Note: the PDK is modified. The flow below ran on IHP SG13G2 with a modified .lib file, in which the cells' delays, pin capacitances and power were randomly rescaled. The results are therefore not those of the original IHP SG13G2. The other PDK files (.lef, .gds, wire RC) are unchanged.

===== src/rtl/cpu_ctrl_pkg.sv =====
// Shared definitions for the multi-cycle control unit: opcode map, ALU
// function codes, FSM state encoding and the registered control bundle.
package cpu_ctrl_pkg;

    localparam int unsigned OP_W  = 4;
    localparam int unsigned ALU_W = 2;

    // Opcode map (instr[15:12]); 0x8-0xE are illegal
    localparam logic [OP_W-1:0] OP_LD   = 4'h0;
    localparam logic [OP_W-1:0] OP_ST   = 4'h1;
    localparam logic [OP_W-1:0] OP_ADD  = 4'h2;
    localparam logic [OP_W-1:0] OP_SUB  = 4'h3;
    localparam logic [OP_W-1:0] OP_AND  = 4'h4;
    localparam logic [OP_W-1:0] OP_OR   = 4'h5;
    localparam logic [OP_W-1:0] OP_BEQ  = 4'h6;
    localparam logic [OP_W-1:0] OP_LDI  = 4'h7;
    localparam logic [OP_W-1:0] OP_HALT = 4'hF;

    // ALU function codes
    localparam logic [ALU_W-1:0] ALU_ADD = 2'b00;
    localparam logic [ALU_W-1:0] ALU_SUB = 2'b01;
    localparam logic [ALU_W-1:0] ALU_AND = 2'b10;
    localparam logic [ALU_W-1:0] ALU_OR  = 2'b11;

    typedef enum logic [2:0] {
        ST_IDLE   = 3'd0,
        ST_FETCH  = 3'd1,
        ST_DECODE = 3'd2,
        ST_EXEC   = 3'd3,
        ST_MEM    = 3'd4,
        ST_WB     = 3'd5,
        ST_HALT   = 3'd6
    } state_t;

    // Control bundle driven to the datapath
    typedef struct packed {
        logic             ir_en;
        logic             pc_en;
        logic             beq;
        logic             mem_read;
        logic             mem_write;
        logic             reg_dst;
        logic             mem_to_reg;
        logic             reg_write;
        logic             load;
        logic [ALU_W-1:0] alu_op;
        logic             illegal_op;
        logic             halted;
    } ctrl_t;

endpackage


===== src/rtl/ctrl_decode.sv =====
// Combinational opcode classifier.
// Ports:
//   i_op         opcode to classify
//   o_is_alu     ADD/SUB/AND/OR
//   o_is_mem     LD or ST
//   o_is_ld      LD
//   o_is_ldi     LDI
//   o_is_beq     BEQ
//   o_is_illegal 0x8-0xE
//   o_is_halt    HALT
//   o_alu        ALU function (SUB for BEQ, ADD for non-ALU ops)
module ctrl_decode
    import cpu_ctrl_pkg::*;
(
    input  logic [OP_W-1:0]  i_op,
    output logic             o_is_alu,
    output logic             o_is_mem,
    output logic             o_is_ld,
    output logic             o_is_ldi,
    output logic             o_is_beq,
    output logic             o_is_illegal,
    output logic             o_is_halt,
    output logic [ALU_W-1:0] o_alu
);

    always_comb begin
        o_is_alu     = 1'b0;
        o_is_mem     = 1'b0;
        o_is_ld      = 1'b0;
        o_is_ldi     = 1'b0;
        o_is_beq     = 1'b0;
        o_is_illegal = 1'b0;
        o_is_halt    = 1'b0;
        o_alu        = ALU_ADD;
        case (i_op)
            OP_LD: begin
                o_is_mem = 1'b1;
                o_is_ld  = 1'b1;
            end
            OP_ST:   o_is_mem = 1'b1;
            OP_ADD: begin
                o_is_alu = 1'b1;
                o_alu    = ALU_ADD;
            end
            OP_SUB: begin
                o_is_alu = 1'b1;
                o_alu    = ALU_SUB;
            end
            OP_AND: begin
                o_is_alu = 1'b1;
                o_alu    = ALU_AND;
            end
            OP_OR: begin
                o_is_alu = 1'b1;
                o_alu    = ALU_OR;
            end
            OP_BEQ: begin
                o_is_beq = 1'b1;
                o_alu    = ALU_SUB;
            end
            OP_LDI:  o_is_ldi  = 1'b1;
            OP_HALT: o_is_halt = 1'b1;
            default: o_is_illegal = 1'b1;
        endcase
    end

endmodule


===== src/rtl/multicycle_control_unit.sv =====
// Multi-cycle control FSM for the 16-bit RISC core. Sequences each
// instruction through FETCH/DECODE/EXEC/MEM/WB and drives the datapath
// control inputs. All outputs are registered, decoded from the next state.
// Optional feature macro: CTRL_MEM_WAIT_EN adds mem_ready and lets MEM stall.
// Ports:
//   clk, rst_n   clock, async active-low reset
//   opcode       instr[15:12], sampled only in DECODE
//   mem_ready    data-memory done (CTRL_MEM_WAIT_EN only)
//   ir_en, pc_en, beq, mem_read, mem_write, reg_dst, mem_to_reg,
//   reg_write, load, alu_op       datapath controls
//   illegal_op   one-cycle pulse on unknown opcode
//   halted       sticky HALT indication, cleared only by reset
module multicycle_control_unit
    import cpu_ctrl_pkg::*;
(
    input  logic             clk,
    input  logic             rst_n,
    input  logic [OP_W-1:0]  opcode,
`ifdef CTRL_MEM_WAIT_EN
    input  logic             mem_ready,
`endif
    output logic             ir_en,
    output logic             pc_en,
    output logic             beq,
    output logic             mem_read,
    output logic             mem_write,
    output logic             reg_dst,
    output logic             mem_to_reg,
    output logic             reg_write,
    output logic             load,
    output logic [ALU_W-1:0] alu_op,
    output logic             illegal_op,
    output logic             halted
);

    state_t          r_state;
    state_t          w_state_nxt;
    logic [OP_W-1:0] r_op_q;
    logic [OP_W-1:0] w_op;
    ctrl_t           r_ctrl;
    ctrl_t           w_ctrl_nxt;

    logic             w_is_alu;
    logic             w_is_mem;
    logic             w_is_ld;
    logic             w_is_ldi;
    logic             w_is_beq;
    logic             w_is_illegal;
    logic             w_is_halt;
    logic [ALU_W-1:0] w_alu;
    logic             w_mem_done;

    // In DECODE the opcode is still being latched, so the EXEC outputs must
    // be decoded from the live input rather than the stale op_q.
    assign w_op = (r_state == ST_DECODE) ? opcode : r_op_q;

    ctrl_decode u_decode (
        .i_op         (w_op),
        .o_is_alu     (w_is_alu),
        .o_is_mem     (w_is_mem),
        .o_is_ld      (w_is_ld),
        .o_is_ldi     (w_is_ldi),
        .o_is_beq     (w_is_beq),
        .o_is_illegal (w_is_illegal),
        .o_is_halt    (w_is_halt),
        .o_alu        (w_alu)
    );

`ifdef CTRL_MEM_WAIT_EN
    assign w_mem_done = mem_ready;
`else
    assign w_mem_done = 1'b1;
`endif

    // State, latched opcode and registered controls
    always_ff @(posedge clk or negedge rst_n) begin
        if (!rst_n) begin
            r_state <= ST_IDLE;
            r_op_q  <= '0;
            r_ctrl  <= '0;
        end else begin
            r_state <= w_state_nxt;
            r_ctrl  <= w_ctrl_nxt;
            if (r_state == ST_DECODE) begin
                r_op_q <= opcode;
            end
        end
    end

    // Next state, then the controls for the state being entered
    always_comb begin
        w_state_nxt = r_state;
        w_ctrl_nxt  = '0;

        case (r_state)
            ST_IDLE:   w_state_nxt = ST_FETCH;
            ST_FETCH:  w_state_nxt = ST_DECODE;
            ST_DECODE: w_state_nxt = w_is_halt ? ST_HALT : ST_EXEC;
            ST_EXEC: begin
                if (w_is_mem) begin
                    w_state_nxt = ST_MEM;
                end else if (w_is_alu || w_is_ldi) begin
                    w_state_nxt = ST_WB;
                end else begin
                    w_state_nxt = ST_FETCH;
                end
            end
            ST_MEM:  w_state_nxt = w_mem_done ? ST_WB : ST_MEM;
            ST_WB:   w_state_nxt = ST_FETCH;
            ST_HALT: w_state_nxt = ST_HALT;
            default: w_state_nxt = ST_IDLE;
        endcase

        case (w_state_nxt)
            ST_FETCH: w_ctrl_nxt.ir_en = 1'b1;
            ST_EXEC: begin
                w_ctrl_nxt.alu_op = w_alu;
                // BEQ and illegal ops retire here
                if (w_is_beq) begin
                    w_ctrl_nxt.beq   = 1'b1;
                    w_ctrl_nxt.pc_en = 1'b1;
                end
                if (w_is_illegal) begin
                    w_ctrl_nxt.illegal_op = 1'b1;
                    w_ctrl_nxt.pc_en      = 1'b1;
                end
            end
            ST_MEM: begin
                w_ctrl_nxt.alu_op    = w_alu;
                w_ctrl_nxt.mem_read  = w_is_ld;
                w_ctrl_nxt.mem_write = w_is_mem && !w_is_ld;
            end
            ST_WB: begin
                w_ctrl_nxt.alu_op = w_alu;
                w_ctrl_nxt.pc_en  = 1'b1;
                if (w_is_alu) begin
                    w_ctrl_nxt.reg_write = 1'b1;
                    w_ctrl_nxt.reg_dst   = 1'b1;
                end
                if (w_is_ld) begin
                    w_ctrl_nxt.mem_read   = 1'b1;
                    w_ctrl_nxt.mem_to_reg = 1'b1;
                    w_ctrl_nxt.reg_write  = 1'b1;
                end
                if (w_is_ldi) begin
                    w_ctrl_nxt.load      = 1'b1;
                    w_ctrl_nxt.reg_write = 1'b1;
                end
            end
            ST_HALT: w_ctrl_nxt.halted = 1'b1;
            default: ;
        endcase
    end

    assign ir_en      = r_ctrl.ir_en;
    assign pc_en      = r_ctrl.pc_en;
    assign beq        = r_ctrl.beq;
    assign mem_read   = r_ctrl.mem_read;
    assign mem_write  = r_ctrl.mem_write;
    assign reg_dst    = r_ctrl.reg_dst;
    assign mem_to_reg = r_ctrl.mem_to_reg;
    assign reg_write  = r_ctrl.reg_write;
    assign load       = r_ctrl.load;
    assign alu_op     = r_ctrl.alu_op;
    assign illegal_op = r_ctrl.illegal_op;
    assign halted     = r_ctrl.halted;

endmodule


===== config.mk =====
export PLATFORM = ihp-sg13g2
export DESIGN_NAME = multicycle_control_unit
export DESIGN_NICKNAME = d
export VERILOG_FILES = /design/src/rtl/cpu_ctrl_pkg.sv /design/src/rtl/ctrl_decode.sv /design/src/rtl/multicycle_control_unit.sv
export SDC_FILE = /design/constraint.sdc
export NUM_CORES = 1
export LEC_CHECK = 0
export BUFFER_PORTS_ARGS = -buffer_cell sg13g2_buf_2
export CAP_MARGIN = 20
export CORE_UTILIZATION = 25
export CTS_BUF_LIST = sg13g2_buf_16
export DETAILED_ROUTE_END_ITERATION = 12
export GPL_TIMING_DRIVEN = 0
export LIB_FILES = /design/modified/sg13g2_stdcell_typ_1p20V_25C.lib
export SYNTH_ARGS = -nofsm -noshare
export SYNTH_HDL_FRONTEND = slang
export SYNTH_SLANG_ARGS = --single-unit

===== constraint.sdc =====
create_clock -name clk -period 1.9 [get_ports clk]
set_input_delay 0.095 -clock clk [delete_from_list [all_inputs] [get_ports clk]]
set_output_delay 0.095 -clock clk [all_outputs]
set_load 0.01 [all_outputs]

===== ihp-sg13g2_excerpts/config.mk =====
# From ihp-sg13g2/config.mk (excerpt)
# The design's config.mk overrides what is set with ?=.
export DONT_USE_CELLS += \
sg13g2_lgcp_1 \
sg13g2_sighold \
sg13g2_slgcp_1 \
sg13g2_dfrbp_2
export CORE_MARGIN ?= 17.5
export PLACE_DENSITY ?= 0.65
export MIN_ROUTING_LAYER    ?= Metal2
export MAX_ROUTING_LAYER    ?= Metal5

===== ihp-sg13g2_excerpts/tech.lef =====
# From ihp-sg13g2/lef/sg13g2_tech.lef (excerpt)
LAYER Metal2
  TYPE ROUTING ;
  DIRECTION VERTICAL ;
  PITCH 0.48 ;
  WIDTH 0.20 ;
END Metal2
LAYER Metal3
  TYPE ROUTING ;
  DIRECTION HORIZONTAL ;
  PITCH 0.42 ;
  WIDTH 0.20 ;
END Metal3
LAYER Metal4
  TYPE ROUTING ;
  DIRECTION VERTICAL ;
  PITCH 0.48 ;
  WIDTH 0.20 ;
END Metal4
LAYER Metal5
  TYPE ROUTING ;
  DIRECTION HORIZONTAL ;
  PITCH 0.42 ;
  WIDTH 0.20 ;
END Metal5
# From ihp-sg13g2/lef/sg13g2_stdcell.lef (excerpt)
SITE CoreSite
  CLASS CORE ;
  SIZE 0.48 BY 3.78 ;
END CoreSite

===== ihp-sg13g2_excerpts/setRC.tcl =====
# From ihp-sg13g2/setRC.tcl (excerpt)
# Resistance in kohm and capacitance in pF, per um of wire. Final timing uses extracted values instead.
set_layer_rc -layer Metal2 -resistance 2.53519E-03 -capacitance 1.69121E-04
set_layer_rc -layer Metal3 -resistance 1.54329E-03 -capacitance 1.82832E-04
set_layer_rc -layer Metal4 -resistance 6.31424E-04 -capacitance 1.66454E-04
set_layer_rc -layer Metal5 -resistance 6.84051E-04 -capacitance 8.57431E-05
set_wire_rc -signal -resistance 2.07259E-03 -capacitance 1.73072E-04
set_wire_rc -clock -resistance 2.48603E-03 -capacitance 1.44812E-04

===== ihp-sg13g2_excerpts/modified/cells.lib =====
/* modified .lib (not the original values) */
/* Excerpt of the modified library that the flow read. Cells: for some kinds of gate, the type with
   the most instances after synthesis of run 1. It also covers part of the worst setup path after
   layout of run 1. Delay tables are given for some arcs of that path, cut to the rows and columns
   near its slews and loads. The other tables are samples, cut to their first index points.
   Everything else is left out. */
/* /design/modified/sg13g2_stdcell_typ_1p20V_25C.lib (modified) */
library (sg13g2_stdcell_typ_1p20V_25C) {
  delay_model : table_lookup;
  capacitive_load_unit (1,pf);
  leakage_power_unit : "1pW";
  time_unit : "1ns";
  voltage_unit : "1V";
  nom_voltage : 1.2;
  power_lut_template (POWER_7x7ds1) {
    variable_1 : input_transition_time;
    variable_2 : total_output_net_capacitance;
  }
  lu_table_template (TIMING_DELAY_7x7ds1) {
    variable_1 : input_net_transition;
    variable_2 : total_output_net_capacitance;
  }
  power_lut_template (passive_POWER_7x1ds1) {
    variable_1 : input_transition_time;
  }
  cell (sg13g2_a21oi_1) {
    area : 9.072;
    cell_leakage_power : 206.059;
    pin (Y) {
      direction : "output";
      function : "!((A1*A2)+B1)";
      timing () {
        related_pin : "A1";
        timing_sense : negative_unate;
        timing_type : combinational;
        cell_rise (TIMING_DELAY_7x7ds1) {
          index_1 ("0.0186, 0.0966");
          index_2 ("0.001, 0.0234");
          values ( \
            "0.0440956, 0.167981", \
            "0.0682889, 0.198492" \
          );
        }
      }
    }
    pin (A1) {
      direction : "input";
      capacitance : 0.00304406;
      rise_capacitance : 0.00301578;
      fall_capacitance : 0.00307234;
    }
    pin (A2) {
      direction : "input";
      capacitance : 0.00307998;
      rise_capacitance : 0.00312678;
      fall_capacitance : 0.00303319;
    }
    pin (B1) {
      direction : "input";
      capacitance : 0.00290707;
      rise_capacitance : 0.00297829;
      fall_capacitance : 0.00283587;
    }
  }
  cell (sg13g2_and3_1) {
    area : 12.7008;
    cell_leakage_power : 261.058;
    pin (X) {
      direction : "output";
      function : "(A*B*C)";
      timing () {
        related_pin : "A";
        timing_sense : positive_unate;
        timing_type : combinational;
        cell_rise (TIMING_DELAY_7x7ds1) {
          index_1 ("0.0186, 0.0966");
          index_2 ("0.001, 0.0234");
          values ( \
            "0.0970924, 0.178749", \
            "0.131436, 0.213643" \
          );
        }
      }
    }
    pin (A) {
      direction : "input";
      capacitance : 0.00190179;
      rise_capacitance : 0.00189645;
      fall_capacitance : 0.00190712;
    }
    pin (B) {
      direction : "input";
      capacitance : 0.00188581;
      rise_capacitance : 0.0019174;
      fall_capacitance : 0.00185422;
    }
    pin (C) {
      direction : "input";
      capacitance : 0.00189186;
      rise_capacitance : 0.00193246;
      fall_capacitance : 0.00185126;
    }
  }
  cell (sg13g2_buf_1) {
    area : 7.2576;
    pin (X) {
      direction : "output";
      function : "A";
      timing () {
        related_pin : "A";
        timing_sense : positive_unate;
        timing_type : combinational;
        cell_rise (TIMING_DELAY_7x7ds1) {
          index_1 ("0.0186, 0.0966");
          index_2 ("0.0234, 0.039");
          values ( \
            "0.148756, 0.204969", \
            "0.192504, 0.248809" \
          );
        }
      }
    }
    pin (A) {
      direction : "input";
      capacitance : 0.00190125;
      rise_capacitance : 0.00192589;
      fall_capacitance : 0.0018766;
    }
  }
  cell (sg13g2_buf_4) {
    area : 14.5152;
    cell_leakage_power : 789.408;
    pin (X) {
      direction : "output";
      function : "A";
    }
    pin (A) {
      direction : "input";
      capacitance : 0.00310981;
      rise_capacitance : 0.00324173;
      fall_capacitance : 0.00297789;
    }
  }
  cell (sg13g2_dfrbpq_1) {
    area : 48.9888;
    cell_leakage_power : 1005.72;
    pin (Q) {
      direction : "output";
      function : "IQ";
      timing () {
        related_pin : "CLK";
        timing_sense : non_unate;
        timing_type : rising_edge;
        cell_rise (TIMING_DELAY_7x7ds1) {
          index_1 ("0.0186, 0.0966, 0.174");
          index_2 ("0.0234, 0.039");
          values ( \
            "0.299101, 0.357577", \
            "0.350598, 0.409231", \
            "0.385088, 0.443706" \
          );
        }
      }
    }
    pin (CLK) {
      direction : "input";
      capacitance : 0.00276968;
      rise_capacitance : 0.00296935;
      fall_capacitance : 0.00253673;
      internal_power () {
        rise_power (passive_POWER_7x1ds1) {
          index_1 ("0.0186, 0.0966, 0.174");
          values ( \
            "0.0108259, 0.0104473, 0.0104732" \
          );
        }
      }
    }
    pin (D) {
      direction : "input";
      capacitance : 0.00141962;
      rise_capacitance : 0.00140953;
      fall_capacitance : 0.00142972;
    }
    pin (RESET_B) {
      direction : "input";
      capacitance : 0.00508666;
      rise_capacitance : 0.00509659;
      fall_capacitance : 0.00507838;
    }
    ff (IQ,IQN) {
      clear : "RESET_B'";
      clocked_on : "CLK";
      next_state : "D";
    }
  }
  cell (sg13g2_inv_1) {
    area : 5.4432;
    cell_leakage_power : 87.5744;
    pin (Y) {
      direction : "output";
      function : "!(A)";
      timing () {
        related_pin : "A";
        timing_sense : negative_unate;
        timing_type : combinational;
        cell_rise (TIMING_DELAY_7x7ds1) {
          index_1 ("0.0186, 0.0966");
          index_2 ("0.001, 0.0234");
          values ( \
            "0.0238551, 0.0984804", \
            "0.0462067, 0.14776" \
          );
        }
      }
    }
    pin (A) {
      direction : "input";
      capacitance : 0.00237998;
      rise_capacitance : 0.00242294;
      fall_capacitance : 0.00233704;
    }
  }
  cell (sg13g2_mux2_2) {
    area : 19.9584;
    cell_leakage_power : 494.867;
    pin (X) {
      direction : "output";
      function : "(!S*A0)+(S*A1)";
      timing () {
        related_pin : "A0";
        timing_sense : positive_unate;
        timing_type : combinational;
        cell_rise (TIMING_DELAY_7x7ds1) {
          index_1 ("0.0186, 0.0966, 0.174");
          index_2 ("0.001, 0.0468, 0.078");
          values ( \
            "0.132317, 0.24661, 0.311602", \
            "0.187703, 0.302654, 0.367538", \
            "0.22794, 0.345304, 0.410168" \
          );
        }
      }
    }
    pin (A0) {
      direction : "input";
      capacitance : 0.00246715;
      rise_capacitance : 0.00250228;
      fall_capacitance : 0.00243201;
    }
    pin (A1) {
      direction : "input";
      capacitance : 0.00255899;
      rise_capacitance : 0.00259424;
      fall_capacitance : 0.00252374;
    }
    pin (S) {
      direction : "input";
      capacitance : 0.00448754;
      rise_capacitance : 0.00452885;
      fall_capacitance : 0.00444622;
    }
  }
  cell (sg13g2_nand2_1) {
    area : 7.2576;
    cell_leakage_power : 172.241;
    pin (Y) {
      direction : "output";
      function : "!(A*B)";
    }
    pin (A) {
      direction : "input";
      capacitance : 0.00274163;
      rise_capacitance : 0.00278126;
      fall_capacitance : 0.00270201;
    }
    pin (B) {
      direction : "input";
      capacitance : 0.00282921;
      rise_capacitance : 0.00294123;
      fall_capacitance : 0.00271719;
    }
  }
  cell (sg13g2_nand2b_2) {
    area : 14.5152;
    pin (Y) {
      direction : "output";
      function : "!(!A_N*B)";
      timing () {
        related_pin : "A_N";
        timing_sense : positive_unate;
        timing_type : combinational;
        cell_rise (TIMING_DELAY_7x7ds1) {
          index_1 ("0.0186, 0.0966, 0.174, 0.3294");
          index_2 ("0.001, 0.0468");
          values ( \
            "0.109999, 0.220693", \
            "0.173849, 0.285561", \
            "0.216986, 0.330532", \
            "0.279594, 0.397532" \
          );
        }
      }
    }
    pin (A_N) {
      direction : "input";
      capacitance : 0.0020897;
      rise_capacitance : 0.00212049;
      fall_capacitance : 0.00205892;
    }
    pin (B) {
      direction : "input";
      capacitance : 0.00533488;
      rise_capacitance : 0.00542296;
      fall_capacitance : 0.00524679;
    }
  }
  cell (sg13g2_nor2_1) {
    area : 7.2576;
    cell_leakage_power : 150.921;
    pin (Y) {
      direction : "output";
      function : "!(A+B)";
      internal_power () {
        related_pin : "B";
        rise_power (POWER_7x7ds1) {
          index_1 ("0.0186, 0.0966, 0.174");
          index_2 ("0.001, 0.0234");
          values ( \
            "0.00126675, 0.00150368", \
            "0.00121944, 0.00136004", \
            "0.00130683, 0.0013475" \
          );
        }
      }
    }
    pin (A) {
      direction : "input";
      capacitance : 0.00218929;
      rise_capacitance : 0.00216877;
      fall_capacitance : 0.00220981;
    }
    pin (B) {
      direction : "input";
      capacitance : 0.00210172;
      rise_capacitance : 0.00215479;
      fall_capacitance : 0.00204864;
    }
  }
  cell (sg13g2_nor3_2) {
    area : 16.3296;
    pin (Y) {
      direction : "output";
      function : "!(A+B+C)";
      timing () {
        related_pin : "B";
        timing_sense : negative_unate;
        timing_type : combinational;
        cell_rise (TIMING_DELAY_7x7ds1) {
          index_1 ("0.0966, 0.174, 0.3294");
          index_2 ("0.001, 0.0468");
          values ( \
            "0.150822, 0.504445", \
            "0.17543, 0.548701", \
            "0.205871, 0.633202" \
          );
        }
      }
    }
    pin (A) {
      direction : "input";
      capacitance : 0.00414698;
      rise_capacitance : 0.00409962;
      fall_capacitance : 0.00419434;
    }
    pin (B) {
      direction : "input";
      capacitance : 0.0041413;
      rise_capacitance : 0.00414011;
      fall_capacitance : 0.00414248;
    }
    pin (C) {
      direction : "input";
      capacitance : 0.00401173;
      rise_capacitance : 0.00413507;
      fall_capacitance : 0.00388839;
    }
  }
  cell (sg13g2_o21ai_1) {
    area : 9.072;
    cell_leakage_power : 200.091;
    pin (Y) {
      direction : "output";
      function : "!((A1+A2)*B1)";
      timing () {
        related_pin : "A1";
        timing_sense : negative_unate;
        timing_type : combinational;
        cell_fall (TIMING_DELAY_7x7ds1) {
          index_1 ("0.174, 0.3294");
          index_2 ("0.001, 0.0234");
          values ( \
            "0.151008, 0.346581", \
            "0.18727, 0.427642" \
          );
        }
      }
      internal_power () {
        related_pin : "B1";
        rise_power (POWER_7x7ds1) {
          index_1 ("0.0186, 0.0966");
          index_2 ("0.001, 0.0234, 0.039");
          values ( \
            "0.00153626, 0.00200214, 0.00199522", \
            "0.00139714, 0.00178803, 0.00182338" \
          );
        }
      }
    }
    pin (A1) {
      direction : "input";
      capacitance : 0.00249495;
      rise_capacitance : 0.00256349;
      fall_capacitance : 0.0024264;
    }
    pin (A2) {
      direction : "input";
      capacitance : 0.00247204;
      rise_capacitance : 0.00261038;
      fall_capacitance : 0.00233371;
    }
    pin (B1) {
      direction : "input";
      capacitance : 0.00237513;
      rise_capacitance : 0.00244172;
      fall_capacitance : 0.00230853;
    }
  }
  cell (sg13g2_or2_1) {
    area : 9.072;
    pin (X) {
      direction : "output";
      function : "(A+B)";
      timing () {
        related_pin : "B";
        timing_sense : positive_unate;
        timing_type : combinational;
        cell_rise (TIMING_DELAY_7x7ds1) {
          index_1 ("0.0966, 0.174");
          index_2 ("0.001, 0.0234");
          values ( \
            "0.0950011, 0.167956", \
            "0.118572, 0.192454" \
          );
        }
      }
    }
    pin (A) {
      direction : "input";
      capacitance : 0.00180219;
      rise_capacitance : 0.00179529;
      fall_capacitance : 0.00180908;
    }
    pin (B) {
      direction : "input";
      capacitance : 0.0016769;
      rise_capacitance : 0.00171474;
      fall_capacitance : 0.00163905;
    }
  }
  cell (sg13g2_or3_1) {
    area : 12.7008;
    cell_leakage_power : 296.273;
    pin (X) {
      direction : "output";
      function : "(A+B+C)";
    }
    pin (A) {
      direction : "input";
      capacitance : 0.00189379;
      rise_capacitance : 0.00190151;
      fall_capacitance : 0.00188607;
    }
    pin (B) {
      direction : "input";
      capacitance : 0.00184517;
      rise_capacitance : 0.001872;
      fall_capacitance : 0.00181834;
    }
    pin (C) {
      direction : "input";
      capacitance : 0.00175425;
      rise_capacitance : 0.00182455;
      fall_capacitance : 0.00168395;
    }
  }
  cell (sg13g2_xor2_1) {
    area : 14.5152;
    cell_leakage_power : 336.367;
    pin (X) {
      direction : "output";
      function : "(A^B)";
      timing () {
        related_pin : "A";
        timing_sense : non_unate;
        timing_type : combinational;
        cell_rise (TIMING_DELAY_7x7ds1) {
          index_1 ("0.0186, 0.0966");
          index_2 ("0.001, 0.0234");
          values ( \
            "0.0822167, 0.266934", \
            "0.122275, 0.313274" \
          );
        }
      }
    }
    pin (A) {
      direction : "input";
      capacitance : 0.00390678;
      rise_capacitance : 0.00395328;
      fall_capacitance : 0.00386028;
    }
    pin (B) {
      direction : "input";
      capacitance : 0.00349221;
      rise_capacitance : 0.0035474;
      fall_capacitance : 0.00343703;
    }
  }
}

Results with the modified .lib:
* Word level (Yosys, flattened, before mapping)
Index checks and enable logic that the tools add are counted.
** Operators by class
- Add/sub/neg operators :: 0
- $mul :: 0
- Div/mod/pow operators :: 0
- Magnitude comparators :: 0
- Equality and inequality tests :: 19
- Shift operators :: 0
- Muxes and demuxes :: 28
- Bitwise logic cells :: 0
- Reductions and logical operators :: 11
** Operators by type and width (number)
- $eq 3x3->1 const B :: 6
- $pmux 3 s6 :: 1
- $eq 4x3->1 const B :: 4
- $mux 1 :: 15
- $eq 3x2->1 const B :: 3
- $mux 3 :: 3
- $reduce_or 9->1 :: 1
- $eq 4x2->1 const B :: 2
- $mux 2 :: 4
- $mux 4 :: 2
- $eq 3x1->1 const B :: 2
- $pmux 2 s3 :: 1
- $reduce_or 2->1 :: 3
- $eq 4x1->1 const B :: 1
- $eq 4x4->1 const B :: 1
- $logic_not 4->1 :: 1
- $pmux 1 s2 :: 2
- $reduce_or 4->1 :: 1
- $logic_not 3->1 :: 1
- $reduce_or 3->1 :: 1
- $logic_and 1x1->1 :: 1
- $logic_not 1->1 :: 1
- $logic_or 1x1->1 :: 1
** Word-level totals
- Bits in registers :: 20
- Bits in latches :: 0
- Memory bits (writable) :: 0
- Bits in read-only memories :: 0
- Input port bits :: 6
- Output and inout bits :: 13
- Memories :: 0

* Logic depth before layout (Yosys ltp)
Gate-level depths: netlist of run 1.
- Depth after elaboration :: 12
- Depth in mapped cells :: 7
- Depth with buffers taken out :: 6

* Cells and area by module
Synthesis of run 1 repeated with hierarchy kept, for this count alone.
** Second synthesis, totals
- Cells, all modules :: 97
- Area, all modules :: 1803.4 um2
** By module, submodules not included
- multicycle_control_unit :: times used 1, cells each 80, area each 1614.7 um2, sequential area each 979.8 um2
- ctrl_decode :: times used 1, cells each 17, area each 188.7 um2, sequential area each 0.0 um2

* Worst setup path after synthesis of run 1
No wires, ideal clock.
- Path type :: flip-flop to flip-flop
- From :: reg r_state[0]
- To :: reg r_ctrl, in the netlist reg_write
- Library setup time :: 0.177 ns
- Data arrival time :: 1.251 ns
- Path slack :: 0.473 ns
- Stages on the path, launching flop included :: 6
- Buffers on the path :: 0
- Period minus slack after synthesis :: 1.427 ns
- Cell sequence :: dfrbpq_1 -> nand2b_2 -> nor2_1 -> mux2_2 -> a221oi_1 -> a21oi_1
** RTL lines
- start, declared :: RTL line multicycle_control_unit.sv:36 : state_t r_state;
- start signal, assigned :: RTL line multicycle_control_unit.sv:82 : r_state <= w_state_nxt;
- end signal, assigned :: RTL line multicycle_control_unit.sv:83 : r_ctrl <= w_ctrl_nxt;
- end, declared :: RTL line multicycle_control_unit.sv:40 : ctrl_t r_ctrl;

* Cells and area after synthesis of run 1, for the excerpt's cell types
** Instances and area
- dfrbpq_1 :: number 20, area 979.8 um2
- nor2_1 :: number 12, area 87.1 um2
- o21ai_1 :: number 11, area 99.8 um2
- nand2_1 :: number 8, area 58.1 um2
- inv_1 :: number 6, area 32.7 um2
- a21oi_1 :: number 5, area 45.4 um2
- mux2_2 :: number 2, area 39.9 um2
- buf_4 :: number 2, area 29.0 um2
- xor2_1 :: number 2, area 29.0 um2
- or3_1 :: number 2, area 25.4 um2
- or2_1 :: number 2, area 18.1 um2
- nor3_2 :: number 1, area 16.3 um2
- nand2b_2 :: number 1, area 14.5 um2
- and3_1 :: number 1, area 12.7 um2
- buf_1 :: number 1, area 7.3 um2
- types not in the excerpt (14) :: number 33, area 342.8 um2
- total :: number 109, area 1837.9 um2

* Worst setup path after layout of run 1, arc by arc
Extracted parasitics: loads include the wires, and delays are computed at the effective capacitance, not at the whole load.
** Start of the path
- Path type :: flip-flop to flip-flop
- Clock arrival at the launching flip-flop :: 0.1691 ns
** Arc by arc
- dfrbpq_1 :: arc CLK -> Q, edges rise -> rise, wire delay to the input 0.0000 ns, input transition 0.0258 ns, load capacitance 0.0246 pF, arc delay 0.3080 ns
- nand2b_2 :: arc A_N -> Y, edges rise -> rise, wire delay to the input 0.0005 ns, input transition 0.1428 ns, load capacitance 0.0195 pF, arc delay 0.2451 ns
- or2_1 :: arc B -> X, edges rise -> rise, wire delay to the input 0.0001 ns, input transition 0.1062 ns, load capacitance 0.0038 pF, arc delay 0.1070 ns
- buf_4 :: arc A -> X, edges rise -> rise, wire delay to the input 0.0000 ns, input transition 0.0314 ns, load capacitance 0.0209 pF, arc delay 0.1210 ns
- buf_4 :: arc A -> X, edges rise -> rise, wire delay to the input 0.0004 ns, input transition 0.0480 ns, load capacitance 0.0078 pF, arc delay 0.1189 ns
- buf_1 :: arc A -> X, edges rise -> rise, wire delay to the input 0.0000 ns, input transition 0.0343 ns, load capacitance 0.0348 pF, arc delay 0.1986 ns
- o21ai_1 :: arc A1 -> Y, edges rise -> fall, wire delay to the input 0.0005 ns, input transition 0.1901 ns, load capacitance 0.0083 pF, arc delay 0.2203 ns
- nor3_2 :: arc B -> Y, edges fall -> rise, wire delay to the input 0.0001 ns, input transition 0.1398 ns, load capacitance 0.0021 pF, arc delay 0.1736 ns
** End of the path
- Data arrival time :: 1.6632 ns
- Required time :: 1.8790 ns
- Path slack :: 0.2158 ns

Results with the modified .lib:
==> results of run 1 <==
-- worst min-delay path by stage --
stage / slack [ns] / cells after the start / to / start
floorplan: 0.19 / 1 / beq$_DFF_PN0_ / opcode[0]
global placement: 0.37 / 2 / illegal_op$_DFF_PN0_ / opcode[3]
detailed placement: 0.37 / 2 / illegal_op$_DFF_PN0_ / opcode[3]
CTS: 0.19 / 2 / illegal_op$_DFF_PN0_ / opcode[3]
global route: 0.20 / 2 / illegal_op$_DFF_PN0_ / opcode[3]
finish: 0.19 / 2 / illegal_op$_DFF_PN0_ / opcode[3]
-- synthesized netlist by cell type --
cell type	instances
a21oi_1	5
a221oi_1	1
a22oi_1	3
and2_1	1
and3_1	1
buf_1	1
buf_2	2
buf_4	2
dfrbpq_1	20
inv_1	6
inv_4	1
mux2_1	2
mux2_2	2
nand2_1	8
nand2b_1	2
nand2b_2	1
nand3_1	1
nand3b_1	1
nor2_1	12
nor2_2	1
nor2b_1	7
nor3_1	9
nor3_2	1
nor4_1	1
o21ai_1	11
or2_1	2
or3_1	2
xnor2_1	1
xor2_1	2
-- placed cells by master (no fill, tap or decap), types with 2 or more instances in the layout --
cell	n
or3_1	2
dfrbpq_1	20
mux2_1	2
buf_1	6
nor3_1	9
nor2_1	12
nand2b_1	2
xor2_1	2
nand2_1	8
or2_1	2
buf_2	19
buf_16	5
buf_4	2
inv_1	6
o21ai_1	11
nor2b_1	7
mux2_2	2
a21oi_1	5
a22oi_1	3
-- metrics by stage --
| stage | utilization (%) | hold slack [ns] | cell area [um^2] | total power [W] |
|---|---|---|---|---|
| 2_1_floorplan | - | 0.189 | 1840 | 0.00106 |
| 3_5_place_dp | 28.5 | 0.368 | 2030 | 0.00118 |
| 5_1_grt | 31.7 | 0.201 | 2260 | 0.00168 |
| 4_1_cts | 31.7 | 0.187 | 2260 | 0.00160 |
| 3_3_place_gp | 28.0 | 0.366 | 1990 | 0.00117 |
| 6_report | 31.7 | 0.188 | 2260 | 0.00158 |
-- power by group --
| part | switching [W] | internal [W] |
|---|---|---|
| registers | 0.0000581 | 0.000730 |
| logic | 0.000218 | 0.000166 |
| clock network | 0.000115 | 0.000294 |
| total | 0.000390 | 0.00119 |
-- cell families after synthesis --
kind of cell | after synthesis
AO/OA/AOI/OAI | 20
XOR/XNOR | 3
buffers and inverters | 12
flip-flops | 20
multiplexers | 4
AND/OR/NAND/NOR | 50
-- area by class of cell --
type / count / area, um^2 / area share (%)
inverters: 7 / 43.5 / 1.93
clock buffers: 5 / 227 / 10.1
multi-input cells: 77 / 760 / 33.7
repair buffers: 22 / 191 / 8.45
flip-flops and latches: 20 / 980 / 43.4
plain buffers: 5 / 54.4 / 2.41
-- critical path, delay by kind of cell, from the launching register on --
| family | cells | cell delay, ns |
|---|---|---|
| DFF | 1 | 0.31 |
| buffers and inverters | 3 | 0.44 |
| AOI/OAI and AO/OA | 1 | 0.22 |
| and+or+nand+nor | 3 | 0.53 |
-- metal layers --
metal | track usage [%] | vias to the layer above
Metal1 | - | 440
Metal2 | 7.79 | 338
Metal3 | 4.31 | 23
Metal4 | 0 | 4
Metal5 | 0 | -
==> run summary, run 1 <==
slew margin rel. - 88.1%
worst endpoint required time - 1.88 ns
Final Setup Violations - 0
Post-CTS Setup Inserts - 0
Metal4 WL - 82 um
Die X-Extent - 121 um
CP cell instances - nand2b_2 -> or2_1 -> buf_4 -> buf_4 -> buf_1 -> o21ai_1 -> nor3_2
Layout Nets - 144
Die Span Y - 121 um
root buffer cell - buf_16
max-fanout violation count - 0
unique cell type count in the Yosys netlist - 29
area leader, netlist - dfrbpq_1
port bufs - 17
number of antenna violations at the first check in global routing - 0
Reg2Reg Depth - 7
worst hold path type - in2reg
largest net degree at the start of global routing - 9
Top Layer Used - Metal5
Largest register FFs - 4
CP endpoint kind - flop
Detailed Route Iter0 Violations - 46
Clock Latency Late Sink - 0.17 ns
H-tree levels - 2
crit path capture - mem_write$_DFF_PN0_
gpl congestion - 0.454
FP Rows - 22
Seq/Total Area, Yosys - 53.3%
Routed Antenna Nets - 0
syn_nets - 115
arrival time worst endpoint - 1.66 ns
Mean Syn Cell Area - 16.9 um^2
Simple-Gate Fraction of Synth Area - 24.4%
CTS tree - done
initial core utilization - 25.9%
CP max stage delay - 0.31 ns
IO Pins - 19
GRT Total Usage - 2.92%
worst setup margin - 0.216 ns
cell mode on critical path - buf_4
Post-Syn Instances - 109
Inserted Diodes - 0
Tapcells - 0
r2r endpoint - mem_write$_DFF_PN0_
routed len/inst - 21.3 um
reg-to-reg startpoint - r_state[0]$_DFF_PN0_
outcome - completed
Pleak - 673 nW
Area Growth Syn to Fin - 22.7%
final slew viol count - 0
Yosys reg bits - 20
share of cells above drive strength 1 - 23.5%
fillers - 475
Worst VDD drop - 2.34 mV
Placed Instances - 131
vias in the first global route - 801
Setup crit start - r_state[0]$_DFF_PN0_
Synth top area share - 53.3%
# hold bufs at CTS - 0
Min Clock Period, post-route - 1.68 ns
pre-CTS setup slack - 0.220 ns
Post-CTS Resized - 0
CTS buffer count - 5
Layout Skew - 0.000761 ns
worst slew pin tran - 0.298 ns
CP Class - reg2reg
Pwr Density - 701 nW/um^2
core area - 7110 um^2
RSZ-0062 raised after global routing - false
DRC - 0
mapped cell area - 1840 um^2
xor and xnor area share after synthesis - 2.37%
Hold Vio Cnt, Final - 0
critical path's slowest cell - dfrbpq_1
final std cells w/o fill - 136
Reg2Reg Setup Slack - 0.22 ns
CP startpoint kind - flop
main combinational cell family by area after synthesis - simple AND/OR/NAND/NOR gates
Fmax - 594 MHz
multiplexer share of the synthesized area - 4.15%
top post-synthesis cells by area - dfrbpq_1, o21ai_1, nor2_1
Metal3 WL - 1180 um
DIE AREA - 14,600 um^2
clock sinks - 20
CTS max path bufs - 2
GR Overflow Total - 0
DRT Metal2 WL - 1620 um
Largest Register - r_op_q
DRT Wirelength - 2890 um
yosys warns - 1
Pre-antenna DRT Iters - 4
HPWL Detailed - 2290 um
DR vias - 805
Max Cap Violations - 0
vias per inst - 5.92
setup TNS - 0 ns
Reg clk slew, reported paths - 0.03 ns
Final Cycle Share - 88.6%
Crit Path Max Fanout - 8
first-pass GRT wire length - 4680 um
post-synthesis compound-gate area fraction - 10.5%
No activity file was read; power rests on OpenSTA's default activity.
==> run 2: changes to the inputs <==
Settings changed: RECOVER_POWER from default to 100.
Results with the modified .lib:
==> run 2 against run 1 <==
Sequential power hardly changed; sequential share of layout area is 0.53 points higher; largest cell class unchanged; power is 0.64% lower; global-route usage stayed put; core utilization is 0.38 points lower; die area stayed put; critical path depth stayed put; routed wire length is 0.80% lower; combinational power is 2% lower; register-to-register slack hardly changed; clock skew hardly changed; highest routed layer is now Metal4.
==> run summary, run 2 (same netlist as run 1, synthesis figures left out) <==
root buffer cell - buf_16
Post-CTS Resized - 0
CTS tree - done
Clock Latency Late Sink - 0.17 ns
Final Setup Violations - 0
initial core utilization - 25.9%
final std cells w/o fill - 136
hold path startpoint - opcode[3]
Routed Antenna Nets - 0
critical path's slowest cell - dfrbpq_1
most frequent cells in the layout - buf_1, dfrbpq_1, nor2_1, o21ai_1, nor3_1
# hold bufs at CTS - 0
DRT Wirelength - 2870 um
Placed Instances - 131
HPWL Detailed - 2290 um
DIE AREA - 14,600 um^2
CP cell instances - nand2b_2 -> or2_1 -> buf_4 -> buf_4 -> buf_1 -> o21ai_1 -> nor3_2
CP Class - reg2reg
gpl congestion - 0.454
FP Rows - 22
fillers - 483
CTS buffer count - 5
CP Buf/Inv Count - 3
vias in the first global route - 801
worst slew pin tran - 0.283 ns
Reg clk slew, reported paths - 0.03 ns
reg-to-reg startpoint - r_state[0]$_DFF_PN0_
CP startpoint kind - flop
Die Span Y - 121 um
Fmax - 592 MHz
Setup crit start - r_state[0]$_DFF_PN0_
multi-input logic area - 758 um^2
DRC - 0
Layout Nets - 144
number of antenna violations at the first check in global routing - 0
Final Cycle Share - 89.0%
register area - 980 um^2
Pleak - 671 nW
Pwr Density - 705 nW/um^2
setup TNS - 0 ns
vias per inst - 5.91
largest net degree at the start of global routing - 9
Post-CTS Setup Inserts - 0
CP max stage delay - 0.31 ns
slew margin rel. - 88.7%
final slew viol count - 0
CP endpoint kind - flop
routed len/inst - 21.1 um
outcome - completed
worst endpoint required time - 1.88 ns
GRT Total Usage - 2.92%
share of cells above drive strength 1 - 12.5%
IO Pins - 19
Pre-antenna DRT Iters - 4
CTS max path bufs - 2
critical path's top delay family - simple AND/OR/NAND/NOR gates
Inserted Diodes - 0
Max Cap Violations - 0
Final Util - 31.4%
Min Clock Period, post-route - 1.69 ns
worst hold path type - in2reg
Die X-Extent - 121 um
max-fanout violation count - 0
H-tree levels - 2
Largest register FFs - 4
core area - 7110 um^2
clock sinks - 20
RSZ-0062 raised after global routing - false
Hold Vio Cnt, Final - 0
arrival time worst endpoint - 1.67 ns
Crit Path Max Fanout - 8
Layout Skew - 0.000802 ns
Worst VDD drop - 1.95 mV
Detailed Route Iter0 Violations - 38
Largest Register - r_op_q
cell mode on critical path - buf_4
GR Overflow Total - 0
first-pass GRT wire length - 4680 um
port bufs - 17
DR vias - 804
Area Growth Syn to Fin - 21.2%
Tapcells - 0
total power - 0.00157 W
-- run 2: cell types whose count changed in the layout (fill, tap and decap cells not counted) --
cell	delta
buf_1	+14
mux2_1	+1
buf_2	-14
mux2_2	-1
-- run 2: worst paths after layout --
path / slack, ns / cells after the start / end
max: 0.21 / 7 / mem_write$_DFF_PN0_
min: 0.19 / 2 / illegal_op$_DFF_PN0_
max reg2reg: 0.21 / 7 / mem_write$_DFF_PN0_
min reg2reg: 0.54 / 1 / r_op_q[1]$_DFF_PN0_
max in group asynchronous: 1.13 / 3 / pc_en$_DFF_PN0_
min in group asynchronous: 0.38 / 2 / r_state[0]$_DFF_PN0_
-- run 2: area by class of cell --
| cell class | instances | area share, % |
|---|---|---|
| plain buffers | 5 | 2.36 |
| clock buffers | 5 | 10.2 |
| inverters | 7 | 1.95 |
| flip-flops and latches | 20 | 44.0 |
| repair buffers | 22 | 7.49 |
| multi-input cells | 77 | 34.0 |
-- run 2: worst register-to-register path, stage delays in order, from the launching register on --
cell	delay, ns
dfrbpq_1	0.31
nand2b_2	0.24
or2_1	0.11
buf_4	0.12
buf_4	0.12
buf_1	0.20
o21ai_1	0.22
nor3_2	0.17
-- run 2: metrics by stage --
step,instance area [um^2],worst slack (ns),hold WS (ns)
after detailed placement,2030,0.220,0.368
after global placement,1990,0.221,0.366
after CTS,2260,0.197,0.187
final,2230,0.210,0.187
after floorplan,1840,0.473,0.189
after global routing,2230,0.0432,0.201
-- run 2: power by group --
| group | switching [W] | internal, W | total, W |
|---|---|---|---|
| registers | 0.0000566 | 0.000730 | 0.000787 |
| logic | 0.000219 | 0.000156 | 0.000375 |
| clock network | 0.000115 | 0.000294 | 0.000409 |
| total | 0.000391 | 0.00118 | 0.00157 |
-- run 2: per-layer routing --
layer	track usage (%)	share of wire, %	wire (um)
Metal2	7.79	55	1580
Metal3	4.31	42	1210
Metal4	0	2.7	78
Metal5	0	0	0
